<file path="config.mk">
export PLATFORM = asap7
export DESIGN_NAME = vga_vram_arbiter_flat
export DESIGN_NICKNAME = d
export VERILOG_FILES = /design/src/rtl/vga_vram_arbiter_if.sv /design/src/rtl/vga_vram_arbiter.sv /design/src/flat_wrapper.sv
export SDC_FILE = /design/constraint.sdc
export NUM_CORES = 1
export LEC_CHECK = 0
export BUFFER_PORTS_ARGS = -buffer_cell BUFx4_ASAP7_75t_R
export CAP_MARGIN = 30
export CORE_AREA = 1 1 21.6 21.8
export CORNER = WC
export CTS_BUF_LIST = BUFx8_ASAP7_75t_R BUFx16f_ASAP7_75t_R
export CTS_CLUSTER_SIZE = 20
export DETAILED_ROUTE_END_ITERATION = 10
export DIE_AREA = 0 0 22.6 22.8
export PLACE_DENSITY = 0.53
export SYNTH_ARGS = -nofsm -noshare
export SYNTH_HDL_FRONTEND = slang
export SYNTH_SLANG_ARGS = --single-unit
</file>
<file path="constraint.sdc">
# times in ps, capacitances in fF
create_clock -name clk -period 520 [get_ports clk]
set_input_delay 26 -clock clk [delete_from_list [all_inputs] [get_ports clk]]
set_output_delay 26 -clock clk [all_outputs]
set_load 5 [all_outputs]
</file>
<file path="src/rtl/vga_vram_arbiter_if.sv">
// Writer request/ack and VRAM bus bundle shared by the arbiter, the game-logic writer and the VRAM.
interface vga_vram_arbiter_if #(
  parameter int unsigned ADDR_W = 19,
  parameter int unsigned DATA_W = 24
);
  logic              wr_req;
  logic [ADDR_W-1:0] wr_addr;
  logic [DATA_W-1:0] wr_data;
  logic              wr_ack;
  logic [ADDR_W-1:0] mem_addr;
  logic              mem_we;
  logic [DATA_W-1:0] mem_wdata;
  logic [DATA_W-1:0] mem_rdata;

  modport slave (
    input  wr_req, wr_addr, wr_data, mem_rdata,
    output wr_ack, mem_addr, mem_we, mem_wdata
  );

  modport master (
    output wr_req, wr_addr, wr_data, mem_rdata,
    input  wr_ack, mem_addr, mem_we, mem_wdata
  );
endinterface

</file>
<file path="src/rtl/vga_vram_arbiter.sv">
// Single-port VRAM arbiter: prefetches scan-out pixels into a small FIFO and hands
// spare memory cycles to the game-logic writer.
module vga_vram_arbiter #(
  parameter int unsigned H_ACTIVE   = 640,
  parameter int unsigned V_ACTIVE   = 480,
  parameter int unsigned ADDR_W     = 19,
  parameter int unsigned DATA_W     = 24,
  parameter int unsigned FIFO_DEPTH = 4,
  parameter int unsigned LOW_WATER  = 2
) (
  input  logic              clk,
  input  logic              reset_n,
  input  logic              frame_start,
  input  logic              pix_en,
  output logic [DATA_W-1:0] pix_data,
  output logic              underflow,
  input  logic              clear_err,
  vga_vram_arbiter_if.slave bus
);

  localparam int unsigned PW = $clog2(FIFO_DEPTH);
  localparam int unsigned CW = PW + 1;
  localparam logic [ADDR_W-1:0] LAST_ADDR = ADDR_W'(H_ACTIVE * V_ACTIVE - 1);
  localparam logic [CW:0]       LOW_FILL  = (CW + 1)'(LOW_WATER);
  localparam logic [CW:0]       FULL_FILL = (CW + 1)'(FIFO_DEPTH);

  typedef enum logic [1:0] {S_WAIT, S_FETCH, S_DONE} state_e;

  state_e            state_q, state_d;
  logic [ADDR_W-1:0] fetch_addr_q, fetch_addr_d;
  logic [ADDR_W-1:0] mem_addr_q, mem_addr_d;
  logic [CW-1:0]     count_q, count_d;
  logic [PW-1:0]     rd_ptr_q, rd_ptr_d;
  logic [PW-1:0]     wr_ptr_q, wr_ptr_d;
  logic              inflight_q, inflight_d;
  logic [DATA_W-1:0] pix_q, pix_d;
  logic              underflow_q, underflow_d;
  logic [DATA_W-1:0] fifo_q [FIFO_DEPTH];
  logic [DATA_W-1:0] fifo_d [FIFO_DEPTH];

  logic [CW:0] fill;
  logic        fetching, rd_go, wr_go, push, pop;

  // Grant decision; everything is gated off while reset is held so the bus stays quiet.
  always_comb begin
    fill     = {1'b0, count_q} + (CW + 1)'(inflight_q);
    fetching = (state_q == S_FETCH);
    rd_go    = 1'b0;
    wr_go    = 1'b0;
    if (reset_n) begin
      if (frame_start)                           wr_go = bus.wr_req;
      else if (fetching && (fill <= LOW_FILL))   rd_go = 1'b1;
      else if (bus.wr_req)                       wr_go = 1'b1;
      else if (fetching && (fill < FULL_FILL))   rd_go = 1'b1;
    end
    bus.mem_we    = wr_go;
    bus.wr_ack    = wr_go;
    bus.mem_wdata = bus.wr_data;
    if (wr_go)      bus.mem_addr = bus.wr_addr;
    else if (rd_go) bus.mem_addr = fetch_addr_q;
    else            bus.mem_addr = mem_addr_q;
  end

  always_comb begin
    state_d      = state_q;
    fetch_addr_d = fetch_addr_q;
    mem_addr_d   = bus.mem_addr;
    count_d      = count_q;
    rd_ptr_d     = rd_ptr_q;
    wr_ptr_d     = wr_ptr_q;
    pix_d        = pix_q;
    fifo_d       = fifo_q;
    inflight_d   = rd_go;

    // A return arriving in the frame_start cycle belongs to the old frame and is dropped.
    push = inflight_q && !frame_start;
    pop  = pix_en && (count_q != '0);

    if (pix_en) pix_d = pop ? fifo_q[rd_ptr_q] : '0;
    underflow_d = (pix_en && !pop) ? 1'b1 : (clear_err ? 1'b0 : underflow_q);

    if (push) begin
      fifo_d[wr_ptr_q] = bus.mem_rdata;
      wr_ptr_d         = wr_ptr_q + PW'(1);
    end
    if (pop) rd_ptr_d = rd_ptr_q + PW'(1);
    count_d = count_q + CW'(push) - CW'(pop);

    if (rd_go) begin
      fetch_addr_d = fetch_addr_q + ADDR_W'(1);
      if (fetch_addr_q == LAST_ADDR) state_d = S_DONE;
    end

    if (frame_start) begin
      state_d      = S_FETCH;
      fetch_addr_d = '0;
      count_d      = '0;
      rd_ptr_d     = '0;
      wr_ptr_d     = '0;
    end
  end

  always_ff @(posedge clk or negedge reset_n) begin
    if (!reset_n) begin
      state_q      <= S_WAIT;
      fetch_addr_q <= '0;
      mem_addr_q   <= '0;
      count_q      <= '0;
      rd_ptr_q     <= '0;
      wr_ptr_q     <= '0;
      inflight_q   <= 1'b0;
      pix_q        <= '0;
      underflow_q  <= 1'b0;
      fifo_q       <= '{default: '0};
    end else begin
      state_q      <= state_d;
      fetch_addr_q <= fetch_addr_d;
      mem_addr_q   <= mem_addr_d;
      count_q      <= count_d;
      rd_ptr_q     <= rd_ptr_d;
      wr_ptr_q     <= wr_ptr_d;
      inflight_q   <= inflight_d;
      pix_q        <= pix_d;
      underflow_q  <= underflow_d;
      fifo_q       <= fifo_d;
    end
  end

  assign pix_data  = pix_q;
  assign underflow = underflow_q;

endmodule

</file>
<file path="src/flat_wrapper.sv">
// flat-port wrapper written by rule: the top's interface ports become plain ports
module vga_vram_arbiter_flat 
#(
  parameter int unsigned H_ACTIVE   = 640,
  parameter int unsigned V_ACTIVE   = 480,
  parameter int unsigned ADDR_W     = 19,
  parameter int unsigned DATA_W     = 24,
  parameter int unsigned FIFO_DEPTH = 4,
  parameter int unsigned LOW_WATER  = 2
)
  (clk, reset_n, frame_start, pix_en, pix_data, underflow, clear_err, bus_wr_req, bus_wr_addr, bus_wr_data, bus_mem_rdata, bus_wr_ack, bus_mem_addr, bus_mem_we, bus_mem_wdata);
  vga_vram_arbiter_if #(.ADDR_W(ADDR_W), .DATA_W(DATA_W)) bus_i ();
  input  logic clk;
  input  logic reset_n;
  input  logic frame_start;
  input  logic pix_en;
  output logic [DATA_W-1:0] pix_data;
  output logic underflow;
  input  logic clear_err;
  input wire logic [$bits(bus_i.wr_req)-1:0] bus_wr_req;
  input wire logic [$bits(bus_i.wr_addr)-1:0] bus_wr_addr;
  input wire logic [$bits(bus_i.wr_data)-1:0] bus_wr_data;
  input wire logic [$bits(bus_i.mem_rdata)-1:0] bus_mem_rdata;
  output wire logic [$bits(bus_i.wr_ack)-1:0] bus_wr_ack;
  output wire logic [$bits(bus_i.mem_addr)-1:0] bus_mem_addr;
  output wire logic [$bits(bus_i.mem_we)-1:0] bus_mem_we;
  output wire logic [$bits(bus_i.mem_wdata)-1:0] bus_mem_wdata;
  assign bus_i.wr_req = bus_wr_req;
  assign bus_i.wr_addr = bus_wr_addr;
  assign bus_i.wr_data = bus_wr_data;
  assign bus_i.mem_rdata = bus_mem_rdata;
  assign bus_wr_ack = bus_i.wr_ack;
  assign bus_mem_addr = bus_i.mem_addr;
  assign bus_mem_we = bus_i.mem_we;
  assign bus_mem_wdata = bus_i.mem_wdata;
  vga_vram_arbiter #(.H_ACTIVE(H_ACTIVE), .V_ACTIVE(V_ACTIVE), .ADDR_W(ADDR_W), .DATA_W(DATA_W), .FIFO_DEPTH(FIFO_DEPTH), .LOW_WATER(LOW_WATER)) u_core (.clk(clk), .reset_n(reset_n), .frame_start(frame_start), .pix_en(pix_en), .pix_data(pix_data), .underflow(underflow), .clear_err(clear_err), .bus(bus_i));
endmodule
</file>
==> After elaboration in Yosys (flattened, before gate mapping) <==
Index checks and enable logic that the tools add are counted.
{ "op_classes": {"mux": 30, "bitwise_logic": 2, "n_lt_le_gt_ge": 5, "n_reduce_logical": 15, "eq_ne": 2, "addsub": 6} }
{ "op_table": {"columns": ["op", "n"], "rows": [
  ["bitwise mux 96 bit", 1],
  ["2-to-1 mux 24 bit", 4],
  ["2-to-1 mux 19 bit", 4],
  ["binary-select mux 24 bit (select 2 bit)", 1],
  ["demux 24 bit (select 2 bit)", 1],
  ["adder 19 x 1 -> 19 bit (second input constant)", 1],
  ["equality test 19 bit (second input constant)", 1],
  ["2-to-1 mux 2 bit", 7],
  ["2-to-1 mux 1 bit", 11],
  ["nonzero test 2 bit", 5],
  ["greater-or-equal comparator 3 bit (second input constant)", 2],
  ["logical AND 1 bit", 6],
  ["inverter 2 -> 3 bit", 2],
  ["adder 2 x 1 -> 2 bit (second input constant)", 2],
  ["adder 3 x 1 -> 4 bit", 1],
  ["less-or-equal comparator 4 x 2 -> 1 bit (second input constant)", 1],
  ["less-than comparator 4 x 3 -> 1 bit (second input constant)", 1],
  ["adder 3 x 1 -> 3 bit", 1],
  ["less-than comparator 3 x 1 -> 1 bit (second input constant)", 1],
  ["2-to-1 mux 3 bit", 1],
  ["nonzero test 3 bit", 1],
  ["subtractor 3 x 1 -> 3 bit", 1],
  ["equality test 2 x 1 -> 1 bit (second input constant)", 1],
  ["logical NOT 1 bit", 2],
  ["AND reduction 2 bit", 1]
]} }
{ "word_totals": {"ff_bits": 169, "output_inout_bits": 70} }

==> Longest topological paths before layout <==
Gate-level depths: netlist of the first run.
{ "logic_depth": {"depth_word": 10, "ltp_mapped": 8, "depth_no_buf": 6} }

==> Least setup slack after synthesis of the first run <==
OpenSTA, ideal clock, no wires.
{ "synth_path": {"kind": "register to register", "from": "reg u_core.count_q[2]", "to": "reg u_core.mem_addr_q[11]", "arrival_time_ps": 434.1, "setup_time_ps": 48.2, "t_required_ps": 471.8, "path_stages_with_launch": 9, "setup_slack_ps": 37.6, "path_buffers": 4, "cell_sequence": "DFFASRHQNx1 > BUFx2 > AND2x2 > NAND2x1 > OA211x2 > BUFx2 > BUFx3 > BUFx2 > AO22x1"} }
{ "synth_via": {"elab_cells_between_ends": 15, "classes_between": "1 x add/sub; 2 x order compare; 10 x mux; 2 x reduce/logical"} }
{ "synth_rtl": {"columns": ["element", "line_no", "text"], "rows": [
  ["from (decl)", "vga_vram_arbiter.sv:32", "logic [CW-1:0] count_q, count_d;"],
  ["from (signal assigned)", "vga_vram_arbiter.sv:119", "count_q <= count_d;"],
  ["adder 3 x 1 -> 4 bit", "vga_vram_arbiter.sv:46", "fill = {1'b0, count_q} + (CW + 1)'(inflight_q);"],
  ["less-or-equal comparator 4 x 2 -> 1 bit", "vga_vram_arbiter.sv:52", "else if (fetching && (fill <= LOW_FILL)) rd_go = 1'b1;"],
  ["logical AND 1 bit", "vga_vram_arbiter.sv:52", null],
  ["2-to-1 mux 1 bit", "vga_vram_arbiter.sv:52", null],
  ["2-to-1 mux 1 bit", "vga_vram_arbiter.sv:51", "if (frame_start) wr_go = bus.wr_req;"],
  ["2-to-1 mux 1 bit", "vga_vram_arbiter.sv:50", "if (reset_n) begin"],
  ["via bus_mem_we", "flat_wrapper.sv:26", "output wire logic [$bits(bus_i.mem_we)-1:0] bus_mem_we;"],
  ["2-to-1 mux 19 bit", "vga_vram_arbiter.sv:59", "if (wr_go) bus.mem_addr = bus.wr_addr;"],
  ["via bus_mem_addr[11]", "flat_wrapper.sv:25", "output wire logic [$bits(bus_i.mem_addr)-1:0] bus_mem_addr;"],
  ["to (signal assigned)", "vga_vram_arbiter.sv:118", "mem_addr_q <= mem_addr_d;"],
  ["to (decl)", "vga_vram_arbiter.sv:31", "logic [ADDR_W-1:0] mem_addr_q, mem_addr_d;"]
]} }
The timed path passes the listed nets, and every way through them passes these cells.
A chain may end at the register's enable or synchronous reset.

==> Final worst setup path of the first run <==
{ "layout_path": {"from": "reg u_core.state_q[1]", "to": "out bus_mem_addr[8]"} }
{ "layout_via": {"elab_chain_cells": 9, "elab_cells_between_ends": 13, "classes_between": "1 x eq/ne; 10 x mux; 2 x reduce/logical"} }
{ "layout_lines": {"columns": ["element", "line_no", "text"], "rows": [
  ["from (decl)", "vga_vram_arbiter.sv:29", "state_e state_q, state_d;"],
  ["from (signal assigned)", "vga_vram_arbiter.sv:116", "state_q <= state_d;"],
  ["equality test 2 x 1 -> 1 bit (*)", "vga_vram_arbiter.sv:47", "fetching = (state_q == S_FETCH);"],
  ["logical AND 1 bit", "vga_vram_arbiter.sv:54", "else if (fetching && (fill < FULL_FILL)) rd_go = 1'b1;"],
  ["2-to-1 mux 1 bit", "vga_vram_arbiter.sv:54", null],
  ["2-to-1 mux 1 bit", "vga_vram_arbiter.sv:53", "else if (bus.wr_req) wr_go = 1'b1;"],
  ["2-to-1 mux 1 bit", "vga_vram_arbiter.sv:52", null],
  ["2-to-1 mux 1 bit", "vga_vram_arbiter.sv:51", null],
  ["2-to-1 mux 1 bit", "vga_vram_arbiter.sv:50", null],
  ["2-to-1 mux 19 bit", "vga_vram_arbiter.sv:60", "else if (rd_go) bus.mem_addr = fetch_addr_q;"],
  ["2-to-1 mux 19 bit (*)", "vga_vram_arbiter.sv:59", null],
  ["to (decl)", "flat_wrapper.sv:25", null]
]} }
Every way passes the cells marked *; elsewhere a longest branch is shown, timed or not.

==> insert_results.sql, run 1 <==
INSERT INTO impl_metrics (metric_group, metric, value, unit) VALUES
('status', 'violations', 'setup timing', ''),
('global_route', 'grt_use_total', '0.06552', ''),
('synth', 'post_synth_inst_count', '862', ''),
('cts', 'insertion_delay', '116', 'ps'),
('pwr', 'static-leakage-power', '1656', 'nW'),
('synth', 'yosys_warnings', '1', ''),
('floorplanning', 'initial_core_util', '0.2970', ''),
('cells_and_area', 'syn2layout_area_growth', '29.05', '%'),
('global_route', 'grt_start_max_net_pins', '75', ''),
('route', 'detail_route.vias_per_cell', '6.343', ''),
('synth', 'post-synth-top-count-cell', 'DFFASRHQNx1_ASAP7_75t_R', ''),
('synth', 'mappedNetlistArea', '125.4', 'um^2'),
('synth', 'synth-seq-area-share', '0.5110', ''),
('worst_setup_path', 'worstSetupStartpointType', 'register', ''),
('floorplanning', 'dieHeight', '22.80', 'um'),
('route', 'm2_length', '1.124', 'mm'),
('route', 'wl_per_cell', '2.058', 'um'),
('cts', 'ctsRootBufferMaster', 'BUFx8_ASAP7_75t_R', ''),
('synth', 'netlist.area_leader.share', '0.5110', ''),
('cells_and_area', 'n_fill_cell', '2022', ''),
('pwr', 'seqPwrFrac', '0.369', ''),
('sta', 'final_ws_setup', '-3.603', 'ps'),
('worst_setup_path', 'crit_path_arrival_time', '498', 'ps'),
('sta', 'grt_setup_unrepaired', 'true', ''),
('sta', 'timing.setup.tns', '-10.53', 'ps'),
('worst_setup_path', 'cp.required', '494', 'ps'),
('synth', 'synth_comb_area_leader', 'compound AO/OA/AOI/OAI gates', ''),
('route', 'vias', '8658', ''),
('sta', 'final_min_period_over_clock_period', '1.007', ''),
('placement', 'gp_congestion', '0.5350', ''),
('sta', 'fmaxAchievable', '1910', 'MHz'),
('cts', 'clock_tree_from_tritoncts', 'built', ''),
('cells_and_area', 'antenna_cells', '0', ''),
('synth', 'post-synth-top-area-cell', 'DFFASRHQNx1_ASAP7_75t_R', ''),
('route', 'total_wirelength', '2.809', 'mm'),
('pwr', 'finalPower', '0.9263', 'mW'),
('global_route', 'grt_pass1_vias', '8036', ''),
('placement', 'hpwl', '1.684', 'mm'),
('cells_and_area', 'post_layout_nonfiller_instances', '1365', ''),
('sta', 'timing.clock.skew', '9.321', 'ps'),
('cells_and_area', 'post-route-util', '0.3832', ''),
('cells_and_area', 'post-route-cell-area', '161.8', 'um^2'),
('synth', 'asr_flop_ratio_synth', '1.000', ''),
('cts', 'cts-buffers-inserted', '17', ''),
('status', 'status', 'finished with violations', ''),
('route', 'drt_iter0_markers', '146', ''),
('run', 'drv.max_cap_violation_count', '0', ''),
('floorplanning', 'design.die.area', '515.3', 'um^2'),
('cts', 'cts_max_level', '4', ''),
('sta', 'final_period_minus_worst_setup_slack', '523.6', 'ps'),
('synth', 'most_area_consuming_cells_after_synthesis', 'DFFASRHQNx1_ASAP7_75t_R (51%), AO21x1_ASAP7_75t_R (8.9%), NOR2x1_ASAP7_75t_R (7.5%)', ''),
('synth', 'synth-simple-area-share', '0.1697', ''),
('pwr', 'clock_power_share', '0.353', ''),
('pwr', 'power_density', '5725', 'mW/mm^2'),
('route', 'route.top_layer_used', 'M6', ''),
('worst_setup_path', 'crit_type', 'register to output port', ''),
('synth', 'synth.ff_latch_count', '169', ''),
('pwr', 'power_report.internal_total', '0.6413', 'mW'),
('route', 'm3_routed_wl', '1.425', 'mm'),
('synth', 'synth_fa_ha_area_frac', '0.001047', ''),
('synth', 'synth_compound_gate_area_share', '0.2256', ''),
('route', 'detailed_router_iteration_count_before_antenna_repair', '3', ''),
('pwr', 'p_switching', '0.2833', 'mW'),
('worst_setup_path', 'critPathCaptureType', 'output port', ''),
('synth', 'syn_area_per_cell', '0.1454', 'um^2'),
('cells_and_area', 'layout-drive-gt1-share', '0.3273', ''),
('sta', 'timing.final.setup_violations', '5', ''),
('synth', 'ys_dominant_reg_cell', 'DFFASRHQNx1_ASAP7_75t_R', ''),
('synth', 'synth_common_cells', 'DFFASRHQNx1_ASAP7_75t_R (169), AO21x1_ASAP7_75t_R (128), NOR2x1_ASAP7_75t_R (108)', ''),
('floorplanning', 'placement_rows', '76', ''),
('route', 'post_route_drc', '0', '');
[worst paths after layout]
check / endpoint / cells past startpoint / slack (ps)
setup reg to reg: u_core.count_q[0] / 7 / 52
hold / removal: u_core.fetch_addr_q[1] / 3 / 6
setup / recovery: bus_mem_addr[8] / 8 / -4
min in group asynchronous: u_core.mem_addr_q[1] / 3 / 7
hold reg to reg: u_core.pix_data[10] / 1 / 82
max in group asynchronous: u_core.fifo_q[75] / 3 / 440
[stage by stage]
step / setup WS (ps) / hold WS (ps)
finish: -3.603 / 6.055
CTS: -13.66 / 1.681
global placement: 56.70 / 39.20
floorplan: 37.65 / -2.248
detailed placement: 52.46 / 40.26
global route: -25.91 / 3.224
[timing repair]
action | in CTS | in global routing
gates cloned | 4 | 4
setup buffers | 10 | 9
pin swaps | 1 | 6
resized for setup | 61 | 25
setup endpoints to repair | 21 | 19
hold buffers | 91 | 0
hold endpoints to repair | 151 | 0
[state kept, by name (all words and copies together) (netlist names), 2 cells and up]
signal / count
u_core.mem_addr_q: 19
u_core.wr_ptr_q: 2
u_core.pix_data: 24
u_core.fifo_q: 96
u_core.rd_ptr_q: 2
u_core.count_q: 3
u_core.fetch_addr_q: 19
u_core.state_q: 2
[power groups by stage]
stage / sequential, mW / clock [mW] / combinational, mW
2_1_floorplan: 0.342 / 0 / 0.195
3_3_place_gp: 0.346 / 0 / 0.235
3_5_place_dp: 0.346 / 0 / 0.236
4_1_cts: 0.342 / 0.332 / 0.254
5_1_grt: 0.345 / 0.343 / 0.272
6_report: 0.342 / 0.327 / 0.258
[critical path: stages (launching register included)]
cell and delay, ps:
DFFASRHQNx1_ASAP7_75t_R 92, AND2x2_ASAP7_75t_R 45, AND3x4_ASAP7_75t_R 40, OAI21x1_ASAP7_75t_R 15, BUFx6f_ASAP7_75t_R 46, BUFx12f_ASAP7_75t_R 36, AOI211x1_ASAP7_75t_R 27, AO21x1_ASAP7_75t_R 44
BUFx6f_ASAP7_75t_R 33
[placed cells by master (no fill, tap or decap), types with 9 or more instances in the layout]
cell                       n
NOR2x1_ASAP7_75t_R       108
AND4x1_ASAP7_75t_R         9
TIEHIx1_ASAP7_75t_R      169
OA211x2_ASAP7_75t_R       31
NAND2x1_ASAP7_75t_R       46
OA21x2_ASAP7_75t_R        32
AO22x2_ASAP7_75t_R        14
OR3x1_ASAP7_75t_R         10
AOI21x1_ASAP7_75t_R       19
BUFx6f_ASAP7_75t_R        26
BUFx2_ASAP7_75t_R        123
INVx1_ASAP7_75t_R         93
AND2x2_ASAP7_75t_R        30
BUFx4_ASAP7_75t_R         75
AO21x1_ASAP7_75t_R       128
DFFASRHQNx1_ASAP7_75t_R  169
BUFx16f_ASAP7_75t_R       17
AND3x1_ASAP7_75t_R        13
OAI22x1_ASAP7_75t_R       24
[cell type report]
| type | instances | area [um^2] | area share |
|---|---|---|---|
| Clock buffer | 19 | 5.657 | 0.03496 |
| Clock inverter | 12 | 1.925 | 0.01190 |
| Inverter | 95 | 4.214 | 0.02604 |
| Multi-Input combinational cell | 509 | 50.81 | 0.3140 |
| Sequential cell | 169 | 64.06 | 0.3960 |
| Tap cell | 152 | 4.432 | 0.02739 |
| Tie cell | 169 | 7.392 | 0.04569 |
| Timing Repair Buffer | 238 | 23.12 | 0.1429 |
| Timing Repair inverter | 2 | 0.1750 | 0.001081 |
[per-layer routing]
layer	global-route usage	vias to the layer above
M1	-	3338
M2	0.1446	4925
M3	0.1334	302
M4	0.02620	81
M5	0.01570	12
M6	0.0007267	0
M7	0	-
[cell families (layout without fill, tap and decap cells)]
group           Yosys count  count (layout)
flops                   169             169
buf+inv                 183             366
fa+ha+maj                 1               1
simple gates            237             237
other cells               1             169
compound gates          266             266
xor+xnor                  5               5
Power figures use the tool's default switching activity.
==> run 2: changes to the inputs <==
Settings changed: ABC_AREA set to 0, BUFFER_PORTS_ARGS -buffer_cell BUFx4_ASAP7_75t_R to -buffer_cell BUFx2_ASAP7_75t_R.
==> run 2 against run 1 <==
- the flow finishes with violations (hold timing, setup timing)
- critical path type unchanged
- first-iteration DRC count up 12%
- clock power grew 2%
- global-route usage is essentially flat
- sequential cell count unchanged
- setup slack worse by 0.28 ps
- via count up 3.4%
- die area did not move
- non-clock buffer count rose by 47
==> insert_results.sql, run 2 (synthesis gave the netlist of run 1 again) <==
INSERT INTO impl_metrics (metric_group, metric, value, unit) VALUES
('placement', 'post_dp_cell_area', '140.0', 'um^2'),
('pwr', 'clock_power_share', '0.354', ''),
('pwr', 'max-vdd-ir-drop', '2.593', 'mV'),
('cells_and_area', 'regMostFlops', 'u_core.fifo_q', ''),
('worst_setup_path', 'path_common_cell', 'BUFx3_ASAP7_75t_R', ''),
('route', 'drtAntennaViolNets', '0', ''),
('sta', 'fmaxAchievable', '1909', 'MHz'),
('pwr', 'seqPwrFrac', '0.364', ''),
('route', 'post_route_drc', '0', ''),
('cts', 'cts-buffers-inserted', '17', ''),
('floorplanning', 'initial_core_util', '0.2970', ''),
('floorplanning', 'dieHeight', '22.80', 'um'),
('cells_and_area', 'post-route-cell-area', '162.2', 'um^2'),
('cells_and_area', 'largest_register_ffs', '96', ''),
('pwr', 'power.switching_fraction', '0.3057', ''),
('cts', 'clock_pin_slew_worst_setup_and_hold_paths', '21', 'ps'),
('worst_setup_path', 'highest_delay_cell_along_the_critical_path', 'DFFASRHQNx1_ASAP7_75t_R', ''),
('global_route', 'grt_first_pass_wirelength', '4.341', 'mm'),
('floorplanning', 'design.die.area', '515.3', 'um^2'),
('floorplanning', 'boundaryPins', '143', ''),
('cts', 'insertion_delay', '116', 'ps'),
('pwr', 'static-leakage-power', '1587', 'nW'),
('worst_setup_path', 'critical-path-max-stage-delay', '97', 'ps'),
('sta', 'final_period_minus_worst_setup_slack', '523.9', 'ps'),
('worst_setup_path', 'crit_path_arrival_time', '498', 'ps'),
('pwr', 'comb_power_share', '0.281', ''),
('sta', 'timing_max_transition_violations_final', '0', ''),
('hold_path', 'holdCritPathClass', 'primary input to asynchronous set/reset pin', ''),
('placement', 'hpwl', '1.667', 'mm'),
('status', 'violations', 'hold timing, setup timing', ''),
('pwr', 'power_report.internal_total', '0.6492', 'mW'),
('cts', 'clock_tree_from_tritoncts', 'built', ''),
('worst_setup_path', 'critPathCaptureType', 'output port', ''),
('cts', 'buffer_levels_on_the_longest_clock_path', '2', ''),
('global_route', 'globalRoute.totalOverflow', '0', ''),
('sta', 'max_slew_margin', '0.2419', ''),
('route', 'drt_iter0_markers', '164', ''),
('sta', 'timing.clock.skew', '10.10', 'ps'),
('cells_and_area', 'post-route-util', '0.3841', ''),
('sta', 'timing.setup.tns', '-16.68', 'ps'),
('sta', 'grt_setup_unrepaired', 'true', ''),
('run', 'drv.max_cap_violation_count', '0', ''),
('sta', 'final_ws_setup', '-3.880', 'ps'),
('worst_setup_path', 'crit_type', 'register to output port', ''),
('route', 'detail_route.vias_per_cell', '6.336', ''),
('status', 'status', 'finished with violations', ''),
('pwr', 'p_switching', '0.2866', 'mW'),
('route', 'vias', '8953', ''),
('cts', 'tritoncts_sink_count', '169', ''),
('floorplanning', 'placement_rows', '76', ''),
('placement', 'place_ws', '60.49', 'ps'),
('cells_and_area', 'syn2layout_area_growth', '29.34', '%'),
('placement', 'placed_instances', '1217', ''),
('route', 'detailed_router_iteration_count_before_antenna_repair', '4', ''),
('floorplanning', 'floorplan.core_area', '422.2', 'um^2'),
('worst_setup_path', 'critPathMaxFanout', '20', ''),
('pwr', 'power_density', '5781', 'mW/mm^2'),
('sta', 'timing.final.setup_violations', '8', ''),
('cells_and_area', 'antenna_cells', '0', ''),
('placement', 'gp_congestion', '0.5249', ''),
('worst_setup_path', 'timing.critical_path.cells', 'NOR2x1, BUFx3, NAND2x1, OA211x2, BUFx16f, AOI21x1, AO22x2, BUFx3', ''),
('worst_setup_path', 'cp.required', '494', 'ps'),
('cts', 'ctsRootBufferMaster', 'BUFx8_ASAP7_75t_R', ''),
('sta', 'worstMarginPinSlew', '242.6', 'ps'),
('global_route', 'grt_use_total', '0.06601', ''),
('cells_and_area', 'mostFrequentLayoutCell', 'BUFx2_ASAP7_75t_R', ''),
('route', 'wl_per_cell', '1.966', 'um'),
('sta', 'hold_viol_final', '5', ''),
('worst_setup_path', 'worstSetupStartpointType', 'register', ''),
('cts', 'cts_max_level', '4', ''),
('cells_and_area', 'post_layout_nonfiller_instances', '1413', ''),
('worst_setup_path', 'critical_path.n_buffers_inverters', '3', ''),
('floorplanning', 'die_width', '22.60', 'um'),
('worst_setup_path', 'r2r_start', 'u_core.fetch_addr_q[8]', ''),
('route', 'total_wirelength', '2.778', 'mm'),
('cells_and_area', 'mostFrequentLayoutCells', 'BUFx2_ASAP7_75t_R (247), DFFASRHQNx1_ASAP7_75t_R (169), TIEHIx1_ASAP7_75t_R (169)', ''),
('cells_and_area', 'layout-drive-gt1-share', '0.3553', ''),
('sta', 'final_min_period_over_clock_period', '1.007', ''),
('sta', 'fin_worst_hold_slack', '-1.847', 'ps'),
('placement', 'placement.io_buffers', '94', ''),
('cells_and_area', 'final_nets', '1321', ''),
('worst_setup_path', 'worst_path_dominant_cell_family', 'compound AO/OA/AOI/OAI gates', ''),
('worst_setup_path', 'worst_setup_path_startpoint', 'u_core.state_q[0]', ''),
('global_route', 'grt_pass1_vias', '8343', ''),
('global_route', 'grt_start_max_net_pins', '75', '');
## run 2: changes by cell type in the layout (fill, tap and decap cells not counted), sizes merged
cell     previous run  this run
BUF               257       305
CKINVDC             4         3
INV               105       106
## run 2: power groups by stage
stage	clock (mW)	sequential, mW	combinational (mW)
after floorplan	0	0.342	0.195
after global placement	0	0.347	0.224
after detailed placement	0	0.346	0.225
after CTS	0.338	0.342	0.256
after global routing	0.348	0.345	0.279
final	0.332	0.342	0.264
## run 2: metrics by stage
step | hold WS, ps | power, mW
global placement | 34.99 | 0.5707
global route | 0.8676 | 0.9711
finish | -1.847 | 0.9374
detailed placement | 34.97 | 0.5714
floorplan | -2.248 | 0.5376
CTS | 0.08142 | 0.9356
## run 2: worst paths after layout
kind / endpoint / slack, ps / cells past startpoint
worst max register to register: u_core.fetch_addr_q[15] / 63 / 5
min in group clk: u_core.fifo_q[69] / 4 / 4
max in group asynchronous: u_core.underflow / 292 / 4
worst max-delay path: bus_mem_addr[9] / -4 / 8
worst min-delay path: u_core.fifo_q[18] / -2 / 3
worst min register to register: u_core.pix_data[11] / 82 / 1
## run 2: what timing repair did
| action | CTS | global route |
|---|---|---|
| setup buffers | 6 | 2 |
| cloned | 3 | 1 |
| hold endpoints to repair | 142 | 1 |
| gates resized for setup | 42 | 55 |
| setup endpoints to repair | 19 | 19 |
| hold buffers | 151 | 1 |
| pin swaps | 1 | 4 |
## run 2: area by class of cell
class | instances | area [um^2]
clock buffer | 20 | 5.832
clock inverter | 12 | 1.706
fill | 2071 | 260.0
inverter | 95 | 4.214
multi-input combinational | 509 | 50.86
sequential | 169 | 64.06
tap | 152 | 4.432
tie | 169 | 7.392
timing repair buffer | 285 | 23.49
timing repair inverter | 2 | 0.1750
## run 2: worst register-to-register path: cells and delay by family (launching register included)
family	cells	stage delay, ps
flip-flops	1	112
AND/OR/NAND/NOR	3	229
AO/OA/AOI/OAI	1	38
buffers and inverters	1	41
## run 2: routing by layer
| metal | routed length (um) | track usage | up-vias |
|---|---|---|---|
| M6 | 1 | 0.0007267 | 0 |
| M7 | 0 | 0 | - |
| M4 | 212 | 0.02522 | 82 |
| M1 | - | - | 3433 |
| M2 | 1115 | 0.1501 | 5071 |
| M5 | 64 | 0.01662 | 12 |
| M3 | 1384 | 0.1312 | 355 |
